File: config.mk
export PLATFORM = asap7
export DESIGN_NAME = dram_lsu_port
export DESIGN_NICKNAME = d
export VERILOG_FILES = /design/src/rtl/lsu_pkg.sv /design/src/rtl/lsu_lane_align.sv /design/src/rtl/dram_lsu_port.sv
export SDC_FILE = /design/constraint.sdc
export NUM_CORES = 1
export LEC_CHECK = 0
export BUFFER_PORTS_ARGS = -buffer_cell BUFx2_ASAP7_75t_R
export CAP_MARGIN = 5
export CORE_MARGIN = 2.5
export CORE_UTILIZATION = 40
export CORNER = WC
export CTS_CLUSTER_DIAMETER = 30
export DETAILED_ROUTE_END_ITERATION = 10
export PLACE_DENSITY = 0.69
export SETUP_SLACK_MARGIN = 40.0
export SYNTH_ARGS = -nofsm -noshare
export SYNTH_HDL_FRONTEND = slang
export SYNTH_SLANG_ARGS = --single-unit
File: constraint.sdc
# times in ps, capacitances in fF
create_clock -name clk -period 580 [get_ports clk]
set_input_delay 116 -clock clk [delete_from_list [all_inputs] [get_ports clk]]
set_output_delay 116 -clock clk [all_outputs]
set_load 5 [all_outputs]
File: src/rtl/lsu_pkg.sv
// lsu_pkg: shared types and constants for the DRAM load/store port.
//   lsu_size_e  - access size encoding carried on req_size (11 is illegal)
//   lsu_state_e - sequencing FSM states of dram_lsu_port
//   SIZE_MASK_* - unshifted byte-lane masks per access size
//   size_mask() / is_misaligned() - small decode helpers
package lsu_pkg;

  typedef enum logic [1:0] {
    SZ_BYTE = 2'b00,
    SZ_HALF = 2'b01,
    SZ_WORD = 2'b10
  } lsu_size_e;

  typedef enum logic [2:0] {
    ST_IDLE   = 3'd0,
    ST_ISSUE0 = 3'd1,
    ST_WAIT0  = 3'd2,
    ST_ISSUE1 = 3'd3,
    ST_WAIT1  = 3'd4,
    ST_ERR    = 3'd5
  } lsu_state_e;

  localparam logic [3:0] SIZE_MASK_BYTE = 4'h1;
  localparam logic [3:0] SIZE_MASK_HALF = 4'h3;
  localparam logic [3:0] SIZE_MASK_WORD = 4'hF;

  // Illegal size yields an empty mask; such requests never reach memory.
  function automatic logic [3:0] size_mask(input logic [1:0] size);
    case (lsu_size_e'(size))
      SZ_BYTE: return SIZE_MASK_BYTE;
      SZ_HALF: return SIZE_MASK_HALF;
      SZ_WORD: return SIZE_MASK_WORD;
      default: return 4'h0;
    endcase
  endfunction

  function automatic logic is_misaligned(input logic [1:0] size, input logic [1:0] off);
    return ((lsu_size_e'(size) == SZ_HALF) && off[0]) ||
           ((lsu_size_e'(size) == SZ_WORD) && (off != 2'b00));
  endfunction

endpackage

File: src/rtl/lsu_lane_align.sv
// lsu_lane_align: purely combinational byte-lane steering.
//   Store side: st_size/st_off/st_wdata -> st_mask (8 lanes over two words)
//               and st_data (64-bit, low word first).
//   Load side:  {ld_hi, ld_lo} shifted down by ld_off bytes, then the low
//               8/16/32 bits sign- or zero-extended into ld_rdata.
module lsu_lane_align
  import lsu_pkg::*;
(
  input  logic [1:0]  st_size,
  input  logic [1:0]  st_off,
  input  logic [31:0] st_wdata,
  output logic [7:0]  st_mask,
  output logic [63:0] st_data,
  input  logic [1:0]  ld_size,
  input  logic [1:0]  ld_off,
  input  logic        ld_unsigned,
  input  logic [31:0] ld_lo,
  input  logic [31:0] ld_hi,
  output logic [31:0] ld_rdata
);

  logic [31:0] ld_win;
  logic        ld_sign;

  assign st_mask = {4'h0, size_mask(st_size)} << st_off;
  assign st_data = {32'h0, st_wdata} << {st_off, 3'b000};

  // Bytes above the access size fall out of the window and are masked below.
  assign ld_win = 32'({ld_hi, ld_lo} >> {ld_off, 3'b000});
  assign ld_sign = ~ld_unsigned;

  // NOTE: every path through a combinational case assigns the output, so no latch.
  always_comb begin
    case (lsu_size_e'(ld_size))
      SZ_BYTE: ld_rdata = {{24{ld_sign & ld_win[7]}}, ld_win[7:0]};
      SZ_HALF: ld_rdata = {{16{ld_sign & ld_win[15]}}, ld_win[15:0]};
      default: ld_rdata = ld_win;
    endcase
  end

endmodule

File: src/rtl/dram_lsu_port.sv
// dram_lsu_port: load/store initiator in front of a DRAM model with
// byte write enables and a one-cycle synchronous read.
//   req_*  - one access per req_valid && req_ready handshake (ready in IDLE)
//   rsp_*  - single-cycle response pulse with extended load data / error
//   mem_*  - registered DRAM address, byte enables, lane-positioned data;
//            mem_spo returns data one cycle after mem_a.
// Build option: define LSU_MISALIGN_SPLIT_EN to service misaligned accesses
// (split into two word accesses when they cross a word boundary); without it
// every misaligned access is answered with rsp_err.
module dram_lsu_port
  import lsu_pkg::*;
#(
  parameter int ADDR_WIDTH = 16
) (
  input  logic                  clk,
  input  logic                  rst_n,
  input  logic                  req_valid,
  output logic                  req_ready,
  input  logic                  req_we,
  input  logic [1:0]            req_size,
  input  logic                  req_unsigned,
  input  logic [31:0]           req_addr,
  input  logic [31:0]           req_wdata,
  output logic                  rsp_valid,
  output logic [31:0]           rsp_rdata,
  output logic                  rsp_err,
  output logic [ADDR_WIDTH-1:0] mem_a,
  output logic [3:0]            mem_we,
  output logic [31:0]           mem_din,
  input  logic [31:0]           mem_spo
);

`ifdef LSU_MISALIGN_SPLIT_EN
  localparam logic SPLIT_EN = 1'b1;
`else
  localparam logic SPLIT_EN = 1'b0;
`endif

  lsu_state_e            state;
  logic                  accept;
  logic                  req_bad;
  logic [ADDR_WIDTH-1:0] req_word;
  logic                  unused_addr_hi;

  logic                  we_q, uns_q, cross_q;
  logic [1:0]            size_q, off_q;
  logic [ADDR_WIDTH-1:0] word_q;
  logic [3:0]            hi_mask_q;
  logic [31:0]           hi_data_q, lo_q;

  logic [7:0]            st_mask;
  logic [63:0]           st_data;
  logic [31:0]           ld_lo, ld_rdata;

  assign req_ready      = (state == ST_IDLE);
  assign accept         = req_valid && req_ready;
  assign req_word       = req_addr[ADDR_WIDTH+1:2];
  assign unused_addr_hi = ^req_addr[31:ADDR_WIDTH+2];
  assign req_bad        = (req_size == 2'b11) ||
                          (!SPLIT_EN && is_misaligned(req_size, req_addr[1:0]));

  // Second half of a split load pairs the captured low word with mem_spo.
  assign ld_lo = (state == ST_WAIT1) ? lo_q : mem_spo;

  lsu_lane_align u_align (
    .st_size     (req_size),
    .st_off      (req_addr[1:0]),
    .st_wdata    (req_wdata),
    .st_mask     (st_mask),
    .st_data     (st_data),
    .ld_size     (size_q),
    .ld_off      (off_q),
    .ld_unsigned (uns_q),
    .ld_lo       (ld_lo),
    .ld_hi       (mem_spo),
    .ld_rdata    (ld_rdata)
  );

  // NOTE: captured request fields have no reset; they are always written at accept before use.
  always_ff @(posedge clk) begin
    if (accept) begin
      we_q      <= req_we;
      uns_q     <= req_unsigned;
      size_q    <= req_size;
      off_q     <= req_addr[1:0];
      word_q    <= req_word;
      cross_q   <= SPLIT_EN && (st_mask[7:4] != 4'h0);
      hi_mask_q <= st_mask[7:4];
      hi_data_q <= st_data[63:32];
    end
    if (state == ST_WAIT0) lo_q <= mem_spo;
  end

  always_ff @(posedge clk) begin
    if (!rst_n) begin
      state     <= ST_IDLE;
      rsp_valid <= 1'b0;
      rsp_rdata <= '0;
      rsp_err   <= 1'b0;
      mem_a     <= '0;
      mem_we    <= '0;
      mem_din   <= '0;
    end else begin
      // NOTE: defaults first make mem_we and rsp_valid single-cycle pulses.
      mem_we    <= '0;
      rsp_valid <= 1'b0;
      case (state)
        ST_IDLE: begin
          if (accept) begin
            if (req_bad) begin
              state <= ST_ERR;
            end else begin
              state <= ST_ISSUE0;
              mem_a <= req_word;
              if (req_we) begin
                mem_we  <= st_mask[3:0];
                mem_din <= st_data[31:0];
              end
            end
          end
        end
        ST_ISSUE0: begin
          if (cross_q) begin
            mem_a <= word_q + ADDR_WIDTH'(1);
            if (we_q) begin
              mem_we  <= hi_mask_q;
              mem_din <= hi_data_q;
              state   <= ST_ISSUE1;
            end else begin
              state <= ST_WAIT0;
            end
          end else if (we_q) begin
            state     <= ST_IDLE;
            rsp_valid <= 1'b1;
            rsp_rdata <= '0;
            rsp_err   <= 1'b0;
          end else begin
            state <= ST_WAIT0;
          end
        end
        ST_WAIT0: begin
          if (cross_q) begin
            state <= ST_WAIT1;
          end else begin
            state     <= ST_IDLE;
            rsp_valid <= 1'b1;
            rsp_rdata <= ld_rdata;
            rsp_err   <= 1'b0;
          end
        end
        ST_ISSUE1: begin
          state     <= ST_IDLE;
          rsp_valid <= 1'b1;
          rsp_rdata <= '0;
          rsp_err   <= 1'b0;
        end
        ST_WAIT1: begin
          state     <= ST_IDLE;
          rsp_valid <= 1'b1;
          rsp_rdata <= ld_rdata;
          rsp_err   <= 1'b0;
        end
        ST_ERR: begin
          state     <= ST_IDLE;
          rsp_valid <= 1'b1;
          rsp_rdata <= '0;
          rsp_err   <= 1'b1;
        end
        default: state <= ST_IDLE;
      endcase
    end
  end

endmodule

[After elaboration in Yosys (flattened, before gate mapping)]
Cells that the tools add are included.
W data, S select, Z words.
Cells by class
  equal/unequal tests: 13
  shift operators: 3
  muxes and demuxes: 20
  bitwise logic cells: 8
  reductions and logical operators: 22
Operators with widths (count)
  $mux W32: 6
  $pmux W32 S3: 1
  $pmux W32 S2: 1
  $shr A64 B5 Y32: 1
  $mux W16: 3
  $shl A32 B5 Y32: 1
  $pmux W4 S3: 1
  $reduce_bool A4 Y1: 2
  $eq A3 B2 Y1 const B: 2
  $eq A3 B3 Y1 const B: 2
  $mux W3: 2
  $not A1 Y1: 6
  $pmux W3 S2: 1
  $reduce_and A6 Y1: 1
  $reduce_or A2 Y1: 3
  $reduce_or A5 Y1: 1
  $eq A2 B1 Y1 const B: 2
  $eq A2 B2 Y1 const B: 2
  $logic_not A2 Y1: 2
  $ne A2 B1 Y1 const B: 2
  $ne A2 B2 Y1 const B: 2
  $reduce_and A2 Y1: 2
  $reduce_and A4 Y1: 1
  $reduce_bool A2 Y1: 2
  12 further kinds: 17
Word-level totals
  register bits: 127
  input bits: 103
  output and inout bits: 87
  logic and storage cells: 78

[Depth between registers and ports, before layout]
Gate-level depths: netlist (run 1).
  depth after elaboration: 7
  mapped depth: 9
  depth with buffers taken out: 6

[Modules after synthesis]
Synthesis (run 1) repeated with hierarchy kept, for this count alone.
Unflattened totals
  cell total of the unflattened synthesis: 1062
  area, all modules: 122.530 um^2
By module, submodules not included
  dram_lsu_port: instances 1, cells each 655, area each 83.966 um^2, seq. area each 37.033 um^2
  lsu_lane_align: instances 1, cells each 407, area each 38.564 um^2, seq. area each 0.000 um^2

[Worst setup path before layout (run 1)]
No wires, ideal clock.
  path type: flip-flop to flip-flop
  start: register state[0]
  end: register rsp_rdata[22]
  library setup time: 7.9 ps
  arrival time: 492.9 ps
  data required time: 572.1 ps
  path slack: 79.2 ps
  stages on the path, launching flop included: 10
  path buffers: 3
  period minus slack after synthesis: 500.8 ps
  cell sequence: DFFHQNx1 > INVx3 > OR3x1 > AO21x1 > OA211x2 > BUFx6f > AO221x2 > BUFx6f > OA211x2 > BUFx6f
Between the ends
  cells in the longest elaborated chain, start to end: 6
  elaborated cells on any way between the ends: 16
  classes of those cells: 6 x eq/ne; 1 x shift; 3 x mux; 2 x bitwise; 4 x reduce/logical
Ends and longest elaborated chain
  from (decl): RTL line dram_lsu_port.sv:39  | lsu_state_e state;
  from (signal assigned): RTL line dram_lsu_port.sv:96  | state <= ST_IDLE;
  from (signal assigned): RTL line dram_lsu_port.sv:111  | state <= ST_ERR;
  from (signal assigned): RTL line dram_lsu_port.sv:113  | state <= ST_ISSUE0;
  $eq A3 B3 Y1: RTL line dram_lsu_port.sv:63, dram_lsu_port.sv:107
  $mux W32: RTL line dram_lsu_port.sv:63  | assign ld_lo = (state == ST_WAIT1) ? lo_q : mem_spo;
  $shr A64 B5 Y32: RTL line lsu_lane_align.sv:29  | assign ld_win = 32'({ld_hi, ld_lo} >> {ld_off, 3'b000});
  $and A1 B1 Y1 (on tied branches): RTL line lsu_lane_align.sv:36, lsu_lane_align.sv:35
  $pmux W32 S2: RTL line lsu_lane_align.sv:34  | case (lsu_size_e'(ld_size))
  $pmux W32 S3: RTL line dram_lsu_port.sv:107  | case (state)
  to (signal assigned): RTL line dram_lsu_port.sv:147  | rsp_rdata <= ld_rdata;
  to (signal assigned): RTL line dram_lsu_port.sv:160  | rsp_rdata <= ld_rdata;
  to (decl): RTL line dram_lsu_port.sv:25  | output logic [31:0] rsp_rdata,
Parallel ways exist; a longest one is shown, timed or not.
A chain may end at the register's enable or synchronous reset.

[Final worst setup path (run 1)]
  start: register state[2]
  end: register rsp_rdata[12]
Between the ends
  cells in the longest elaborated chain, start to end: 6
  elaborated cells on any way between the ends: 15
  classes of those cells: 6 x eq/ne; 1 x shift; 3 x mux; 1 x bitwise; 4 x reduce/logical
Ends and longest elaborated chain
  $eq A3 B3 Y1: RTL line dram_lsu_port.sv:63, dram_lsu_port.sv:107
  $mux W32: RTL line dram_lsu_port.sv:63
  $shr A64 B5 Y32: RTL line lsu_lane_align.sv:29
  $and A1 B1 Y1: RTL line lsu_lane_align.sv:35  | SZ_BYTE: ld_rdata = {{24{ld_sign & ld_win[7]}}, ld_win[7:0]};
  $pmux W32 S2: RTL line lsu_lane_align.sv:34
  $pmux W32 S3: RTL line dram_lsu_port.sv:107
Parallel ways exist; a longest one is shown, timed or not.

==> results of run 1 <==
==> sequential cells by signal (all words and copies together) (netlist names) <==
register   cells
rsp_rdata     32
rsp_err        1
mem_din       32
mem_a         16
off_q          2
rsp_valid      1
uns_q          1
state          3
lo_q          32
mem_we         4
size_q         2
we_q           1
==> final timing paths <==
kind,startpoint,end,slack [ps],cells past startpoint
worst max register to register,state[2],rsp_rdata[12],53,7
worst min-delay path,req_wdata[7],mem_din[7],23,2
worst min register to register,mem_din[10],mem_din[10],78,1
worst max-delay path,state[2],rsp_rdata[12],53,7
==> routing by layer <==
layer  part of all wire (%)  up-vias
M7                        0        -
M6                        0        2
M5                      6.9        2
M4                       15      111
M3                       42      584
M2                       37     4522
M1                        -     3452
==> worst max-delay path, delay by kind of cell (launching register included) <==
| kind | cells | cell delay [ps] |
|---|---|---|
| simple gates | 3 | 160 |
| buf+inv | 2 | 132 |
| compound gates | 2 | 119 |
| flops | 1 | 97 |
==> layout by cell type, fill, tap and decap left out, types with 2 or more instances in the layout <==
master / n
AOI211x1: 4
OAI21x1: 7
OR4x1: 14
BUFx3: 3
INVx1: 136
AO221x1: 15
OR2x2: 6
CKINVDCx5p33: 4
INVx2: 3
AND2x2: 77
OAI22x1: 15
AO32x1: 19
AO21x1: 127
NOR2x1: 52
BUFx2: 200
INVx6: 2
OR3x1: 9
BUFx24: 2
AND4x1: 11
BUFx10: 16
INVx5: 3
DFFHQNx1: 126
OA211x2: 74
AOI21x1: 24
OA21x2: 48
AND3x1: 17
NAND2x1: 40
BUFx5: 3
AND5x1: 8
BUFx6f: 2
BUFx4f: 2
==> cells by family (layout without fill, tap and decap cells) <==
group / Yosys count / after routing / synth area share (%)
buffers and inverters: 267 / 380 / 14.22
flip-flops: 127 / 127 / 33.53
AO/OA/AOI/OAI: 336 / 336 / 32.73
AND/OR/NAND/NOR: 238 / 238 / 19.52
==> power breakdown <==
group / internal, W / total [W] / switching (W) / leakage [nW]
logic: 0.000113 / 0.000228 / 0.000113 / 1170
clock network: 0.000138 / 0.000239 / 0.000100 / 115
registers: 0.000257 / 0.000284 / 0.0000257 / 344
==> cell type report <==
type,instances,area [um2],area share [%]
Sequential cell,127,37.06,29.18
Timing Repair Buffer,208,15.48,12.19
Clock buffer,21,4.476,3.525
Inverter,140,6.197,4.879
Clock inverter,11,2.493,1.963
Tap cell,120,3.499,2.755
Multi-Input combinational cell,574,57.78,45.50
==> per-stage QoR <==
stage | worst slack (ps) | hold WS, ps | util, % | std cells
5_1_grt | 42.39 | 14.50 | 47.29 | 1201
4_1_cts | 54.94 | 19.30 | 47.26 | 1201
2_1_floorplan | 79.15 | 75.26 | - | 968
3_5_place_dp | 67.42 | 77.73 | 44.67 | 1169
3_3_place_gp | 65.88 | 77.69 | 44.67 | 1169
6_report | 53.17 | 23.09 | 47.29 | 1201
==> results.txt, run 1 <==
M3 wire len -> 1238 um
HP Class -> in -> reg
Async set-or-reset flop fraction in the synthesized netlist -> 0%
Setup_tns -> 0 ps
Unrepaired setup endpoints after global routing -> no
Post-Syn Nets -> 1071
Slew margin rel. -> 23.94%
IO buf count -> 175
Placer Congestion -> 0.5838
Synth Cell Area -> 110.5 um2
Initial Util -> 41.13%
# fillers -> 1428
Vias in the first global route -> 7766
Crit path launch type -> flip-flop
Clk root buf -> BUFx4
M2 Use GR -> 15.69%
Die area -> 467.3 um2
Busiest grt layer -> M2
Top-area cell type share of the netlist area -> 33.53%
Grt total ovfl -> 0
I/O pin count -> 190
Synth Warn # -> 1
Highest net fanout along the worst path -> 20
GR Util M4 -> 4.952%
Top cells by count, synth -> INVx1 (137), AO21x1 (127), DFFHQNx1 (127)
Via density per instance -> 7.221
Crit-path most repeated cell -> BUFx2
Via count -> 8673
Num CTS Buffers -> 17
Post-cts sizing count -> 0
DRT iter0 DRCs -> 310
Post-synth top area cell -> DFFHQNx1
Synthesis-to-finish area growth -> 14.97%
H-Tree Depth -> 4
Final Instance Area -> 127.0 um2
Max VDD drop -> 2.575 mV
Worst skew pair latency -> 124 ps
Synth cell types -> 31
Largest stage delay, worst path -> 97 ps
Outcome -> completed
First-pass GRT wire length -> 4339 um
Final Critical Period -> 526.8 ps
M2 wire length -> 1089 um
Remaining antenna violation count -> 0
WL per Instance -> 2.469 um
Die width -> 21.62 um
Residual DRC -> 0
Die Ht -> 21.62 um
CP Data Required Time -> 693 ps
Final setup vio count -> 0
CP cell instances -> BUFx2, OR3x1, BUFx2, AO221x1, AND2x2, OR4x1, AO32x1
Clock-pin slew on the worst setup and hold paths -> 28 ps
Synth Flop Type -> DFFHQNx1
ANT cells -> 0
M4 wire len -> 432 um
Cell row count -> 60
Worst Max-Slew Pin Slew -> 243.4 ps
Cells after Synth -> 968
Detailed Routing Iterations Pass 1 -> 4
Post-CTS Setup Bufs -> 0
GRT Total Usage -> 7.490%
Avg Inst Size Synth -> 0.1141 um2
Synthesis-stage register bit count -> 127
Number of hold buffers added after cts -> 0
CP max stage cell -> DFFHQNx1
Final hold viol count -> 0
CTS tree -> done
# clock sinks -> 127
Fmax -> 1898 MHz
Hpwl dp -> 2328 um
Share of layout cells above drive strength 1 -> 42.18%
Total power -> 0.0007499 W
Slew Limit Fails -> 0
Final Routed Wirelength -> 2965 um
Max_cap viols -> 0
Dpl cell area -> 120.0 um2
CP Data Arrival Time -> 640 ps
Pwr/cell area -> 5905 nW/um2
Pleak -> 1626 nW
Skew final -> 8.617 ps
Critical path class -> reg -> reg
Core area -> 268.6 um2
M3 track demand over resource -> 12.99%
Top cells by area, synth -> DFFHQNx1 (34%), AO21x1 (10%), BUFx2 (8.0%), OA211x2 (7.8%), AND2x2 (6.1%)
Most common cell in the synthesized netlist -> INVx1
Layout Nets -> 1171
Crit. End Element -> flip-flop
Largest net degree at the start of global routing -> 75
Final Cycle Share -> 90.83%
Post-synthesis sequential area ratio -> 33.53%
Clock Path Buffers -> 2
Power figures use the tool's default switching activity.
==> run 2: changes to the inputs <==
- CORE_MARGIN: 2.5 -> 2
- SETUP_SLACK_MARGIN: 40.0 -> not set
==> run 2 against run 1 <==
Die area shrank 9.0%. Combinational power is essentially flat. Critical endpoint is now mem_din[20]. Sequential share of layout area grew 0.43 points. Hold slack gained 1.9 ps. Setup slack lost 35 ps. Clock-buffer cell count is the same. Total power shrank 2.3%. Clock skew grew 0.056 ps. Cell count shrank 0.83%.
==> results.txt, run 2 (synthesis gave the netlist of run 1 again) <==
CTS tree -> done
Worst Max-Slew Pin Slew -> 206.8 ps (-36.61 ps)
Final Routed Wirelength -> 2815 um (-5.1%)
Initial Util -> 41.26% (+0.13 points)
Final setup vio count -> 0 (unchanged)
R2r setup slk -> 18 ps (-35 ps)
Hold Startpoint -> req_unsigned
# fillers -> 1392 (-2.5%)
Slew Limit Fails -> 0 (unchanged)
Setup_tns -> 0 ps (unchanged)
Slew margin rel. -> 35.38% (+11 points)
IO buf count -> 175 (unchanged)
ANT cells -> 0 (unchanged)
GR Util M4 -> 4.677% (-0.27 points)
Worst reg2reg path startpoint -> state[2]
Num CTS Buffers -> 17 (unchanged)
Clock-pin slew on the worst setup and hold paths -> 23 ps (-5 ps)
CP max stage cell -> DFFHQNx1
Hold path depth -> 2 (unchanged)
Unrepaired setup endpoints after global routing -> no
Share of layout cells above drive strength 1 -> 41.64% (-0.54 points)
M4 wire len -> 420 um (-2.8%)
M3 track demand over resource -> 13.58% (+0.59 points)
Highest net fanout along the worst path -> 33 (+65%)
Final hold viol count -> 0 (unchanged)
CP Data Required Time -> 693 ps (about the same)
Final Cycle Share -> 96.87% (+6.0 points)
Post-CTS Setup Bufs -> 0 (unchanged)
Hpwl dp -> 2141 um (-8.0%)
Largest stage delay, worst path -> 115 ps (+19 ps)
Finished Core Util -> 46.76% (-0.53 points)
Worst R2R End -> mem_din[20]
Layout Nets -> 1161 (-0.85%)
GRT Total Usage -> 7.712% (+0.22 points)
Total power -> 0.0007328 W (-2.3%)
I/O pin count -> 190 (unchanged)
DRT iter0 DRCs -> 312 (+0.65%)
Crit path max-delay family -> simple AND/OR/NAND/NOR gates
Critical path class -> reg -> reg
Detailed Routing Iterations Pass 1 -> 4 (unchanged)
M3 wire len -> 1209 um (-2.3%)
WP buf/inv -> 2 (unchanged)
Largest net degree at the start of global routing -> 78 (+4.0%)
Max_cap viols -> 0 (unchanged)
Skew final -> 8.673 ps (+0.05576 ps)
Final Critical Period -> 561.8 ps (+35.02 ps)
Vias in the first global route -> 7651 (-1.5%)
Via count -> 8683 (+0.12%)
Crit path launch type -> flip-flop
Die area -> 425.1 um2 (-9.0%)
H-Tree Depth -> 4 (unchanged)
HP Class -> in -> reg
Crit. End Element -> flip-flop
Max VDD drop -> 2.998 mV (+16%)
Placer Congestion -> 0.5894 (+0.96%)
First-pass GRT wire length -> 4208 um (-3.0%)
Number of cells on the critical path -> 7 (unchanged)
CP Data Arrival Time -> 675 ps (+35 ps)
Grt total ovfl -> 0 (unchanged)
Outcome -> completed
Core area -> 267.7 um2 (-0.33%)
M2 Use GR -> 16.95% (+1.3 points)
M2 wire length -> 1032 um (-5.2%)
# clock sinks -> 127 (unchanged)
CP cell instances -> AND3x1, AND2x4, INVx2, OR3x1, BUFx3, AO221x1, OA211x2
Clock Path Buffers -> 2 (unchanged)
Hold EP -> uns_q
Fmax -> 1780 MHz (-6.2%)
Pwr/cell area -> 5854 nW/um2 (-0.86%)
Highest-count cells in the layout ignoring fill and taps -> BUFx2 (189), INVx1 (136), AO21x1 (127)
Worst skew pair latency -> 127 ps (+2 ps)
Layout Cells excl Fill -> 1191 (-0.83%)
WL per Instance -> 2.364 um (-4.3%)
Remaining antenna violation count -> 0 (unchanged)
Commonest non-fill, non-tap cell in the layout -> BUFx2
Clk root buf -> BUFx4
Busiest grt layer -> M2
Cell row count -> 60 (unchanged)
Die width -> 20.62 um (-4.6%)
Largest registers -> lo_q: 32 flops, mem_din: 32 flops, rsp_rdata: 32 flops
Die Ht -> 20.62 um (-4.6%)
Via density per instance -> 7.291 (+0.96%)
Synthesis-to-finish area growth -> 13.32%
Placed insts -> 1159 (-0.86%)
Residual DRC -> 0 (unchanged)
Pleak -> 1607 nW (-1.2%)
FF-to-FF path depth -> 7 (unchanged)
[run 2: cell count changes in the layout (fill, tap and decap cells not counted), sizes merged]
cell / change
CKINVDC: -4
INV: +4
BUF: -10
[run 2: timing repair]
action | 4_1_cts | 5_1_grt
setup endpoints to repair | 0 | 8
hold buffers | 0 | 0
resized for setup | 0 | 1
[run 2: cell type report]
cell class	count	area, um2	share of cell area, %
inverter	140	6.197	4.951
multi-input combinational	574	57.78	46.16
clock inverter	11	1.589	1.270
timing repair buffer	198	14.84	11.86
sequential	127	37.06	29.61
clock buffer	21	4.199	3.355
tap	120	3.499	2.796
[run 2: report_power, final]
group          internal [W]  switching, W
Sequential         0.000258     0.0000246
Clock              0.000128     0.0000961
Combinational      0.000112      0.000113
Total              0.000498      0.000233
[run 2: metal layers]
metal | up-vias | share of wire (%)
M5 | 0 | 5.4
M7 | - | 0
M2 | 4520 | 37
M4 | 123 | 15
M6 | 0 | 0
M1 | 3432 | -
M3 | 608 | 43
[run 2: metrics by stage]
step | worst slack [ps] | hold slack (ps) | cell area, um2
floorplan | 79.15 | 75.26 | 110.5
global placement | 27.41 | 78.28 | 119.3
detailed placement | 25.68 | 77.58 | 119.3
CTS | 15.76 | 22.87 | 125.1
global route | 1.266 | 17.61 | 125.2
finish | 18.15 | 24.98 | 125.2
[run 2: worst max-delay path by stage]
stage                     startpoint            end  slack (ps)
after global placement      state[2]    mem_din[11]          27
after CTS                   state[2]     mem_din[9]          16
final                       state[2]    mem_din[20]          18
after global routing        state[2]    mem_din[20]           1
after detailed placement    state[2]    mem_din[13]          26
after floorplan             state[0]  rsp_rdata[22]          79
==> run 3: changes to the inputs <==
- CORE_ASPECT_RATIO: not set -> 1.25
- CORE_UTILIZATION: 40 -> 56
- PLACE_DENSITY: 0.69 -> 0.89
==> run 3 against run 2 <==
Utilization up 19 points. Wire length is 0.14% lower. Critical path depth stayed put. Design area is 1.1% higher.
==> results.txt, run 3 (synthesis gave the netlist of run 1 again) <==
Final Cycle Share -> 93.66% (-3.2 points)
Final Critical Period -> 543.2 ps (-18.64 ps)
Critical path class -> reg -> reg
Commonest non-fill, non-tap cell in the layout -> BUFx2
Clock-pin slew on the worst setup and hold paths -> 24 ps (about the same)
Grt total ovfl -> 0 (unchanged)
Synthesis-to-finish area growth -> 14.52%
M2 Use GR -> 18.16% (+1.2 points)
Final hold viol count -> 0 (unchanged)
# fillers -> 965 (-31%)
Layout Nets -> 1164 (+0.26%)
Core area -> 192.0 um2 (-28%)
Post-CTS Setup Bufs -> 0 (unchanged)
# clock sinks -> 127 (unchanged)
I/O pin count -> 190 (unchanged)
Via count -> 8879 (+2.3%)
Busiest grt layer -> M3
HP Class -> in -> reg
ANT cells -> 0 (unchanged)
Worst skew pair latency -> 125 ps (-2 ps)
Highest-count cells in the layout ignoring fill and taps -> BUFx2 (194), INVx1 (136), AO21x1 (127)
Crit path launch type -> flip-flop
Remaining antenna violation count -> 0 (unchanged)
Final Instance Area -> 126.5 um2 (+1.1%)
Outcome -> completed
Placed insts -> 1156 (-0.26%)
GR Util M4 -> 6.501% (+1.8 points)
Detailed Routing Iterations Pass 1 -> 4 (unchanged)
Post-cts sizing count -> 0 (unchanged)
Unrepaired setup endpoints after global routing -> no
DRT iter0 DRCs -> 218 (-30%)
Skew final -> 7.857 ps (-0.8151 ps)
H-Tree Depth -> 4 (unchanged)
Max VDD drop -> 2.622 mV (-13%)
Worst Max-Slew Pin Slew -> 212.9 ps (+6.152 ps)
Final setup vio count -> 0 (unchanged)
First-pass GRT wire length -> 4256 um (+1.1%)
Dpl cell area -> 119.3 um2 (unchanged)
Number of hold buffers added after cts -> 0 (unchanged)
Max_cap viols -> 0 (unchanged)
Residual DRC -> 0 (unchanged)
Fmax -> 1841 MHz (+3.4%)
Slew margin rel. -> 33.46% (-1.9 points)
Clk root buf -> BUFx4
GRT Total Usage -> 10.09% (+2.4 points)
Largest net degree at the start of global routing -> 78 (unchanged)
M3 track demand over resource -> 21.00% (+7.4 points)
Final Routed Wirelength -> 2811 um (-0.14%)
Cell row count -> 57 (-5.0%)
Highest net fanout along the worst path -> 24 (-27%)
Largest registers -> lo_q: 32 flops, mem_din: 32 flops, rsp_rdata: 32 flops
WL per Instance -> 2.366 um (+0.11%)
Vias in the first global route -> 8127 (+6.2%)
CP Data Required Time -> 693 ps (about the same)
Die area -> 326.3 um2 (-23%)
Layout Cells excl Fill -> 1188 (-0.25%)
CTS tree -> done
Clock Path Buffers -> 2 (unchanged)
Pwr/cell area -> 5965 nW/um2 (+1.9%)
Initial Util -> 57.54% (+16 points)
Setup_tns -> 0 ps (unchanged)
Die width -> 16.56 um (-20%)
Via density per instance -> 7.474 (+2.5%)
Multi-input gate area -> 57.72 um2 (-0.10%)
CP Data Arrival Time -> 656 ps (-18 ps)
Slew Limit Fails -> 0 (unchanged)
Placer Congestion -> 0.5816 (-1.3%)
Die Ht -> 19.70 um (-4.4%)
Num CTS Buffers -> 17 (unchanged)
Share of layout cells above drive strength 1 -> 41.71% (+0.070 points)
Pleak -> 1625 nW (+1.1%)
IO buf count -> 175 (unchanged)
Hpwl dp -> 2143 um (about the same)
Crit. End Element -> flip-flop
Sequential cell area -> 37.06 um2 (unchanged)
==> run 3: cell types whose count changed in the layout (fill, tap and decap cells not counted) <==
cell	previous run	this run
BUFx3	4	1
CKINVDCx6p67	2	1
NAND2x2	1	0
BUFx10	17	16
NAND2x1	40	41
BUFx2	189	194
CKINVDCx8	0	1
BUFx24	1	3
INVx6	4	1
BUFx4f	1	0
CKINVDCx5p33	0	4
==> run 3: routing by layer <==
layer	routed length (um)	part of all wire [%]
M4	472	17
M2	819	29
M6	0	0
M7	0	0
M3	1377	49
M5	141	5.0
==> run 3: where the power goes <==
group / switching [W] / internal [W] / total, W / leakage (nW)
Combinational: 0.000113 / 0.000112 / 0.000226 / 1160
Sequential: 0.0000253 / 0.000258 / 0.000283 / 344
Clock: 0.0000987 / 0.000147 / 0.000245 / 121
Total: 0.000237 / 0.000516 / 0.000755 / 1620
==> run 3: through the flow <==
stage	total power (W)	hold WS, ps	setup WS [ps]	util, %
6_report	0.0007545	24.01	36.79	65.89
2_1_floorplan	0.0004798	75.26	79.15	-
4_1_cts	0.0007535	22.13	41.11	65.89
3_3_place_gp	0.0005098	78.19	53.73	62.16
3_5_place_dp	0.0005130	77.58	50.19	62.16
5_1_grt	0.0007736	17.75	21.08	65.89
==> run 3: cell type report <==
cell class	count	area share, %
Clock inverter	12	1.971
Timing Repair Buffer	201	11.87
Tap cell	114	2.628
Multi-Input combinational cell	574	45.63
Sequential cell	127	29.30
Inverter	140	4.899
Clock buffer	20	3.700
==> run 3: path summary, 6_finish.rpt <==
path | cells after the start | endpoint | slack [ps] | start
worst max register to register | 7 | mem_din[18] | 37 | state[0]
worst min-delay path | 2 | uns_q | 24 | req_unsigned
worst max-delay path | 7 | mem_din[18] | 37 | state[0]
worst min register to register | 1 | mem_din[14] | 80 | mem_din[14]
==> run 3: critical path, stage by stage, from the launching register on <==
cell and delay (ps):
DFFHQNx1 95, AND3x1 76, AND2x4 72, INVx2 34, OR3x1 89, BUFx6f 58
AO221x1 49, OA211x2 53
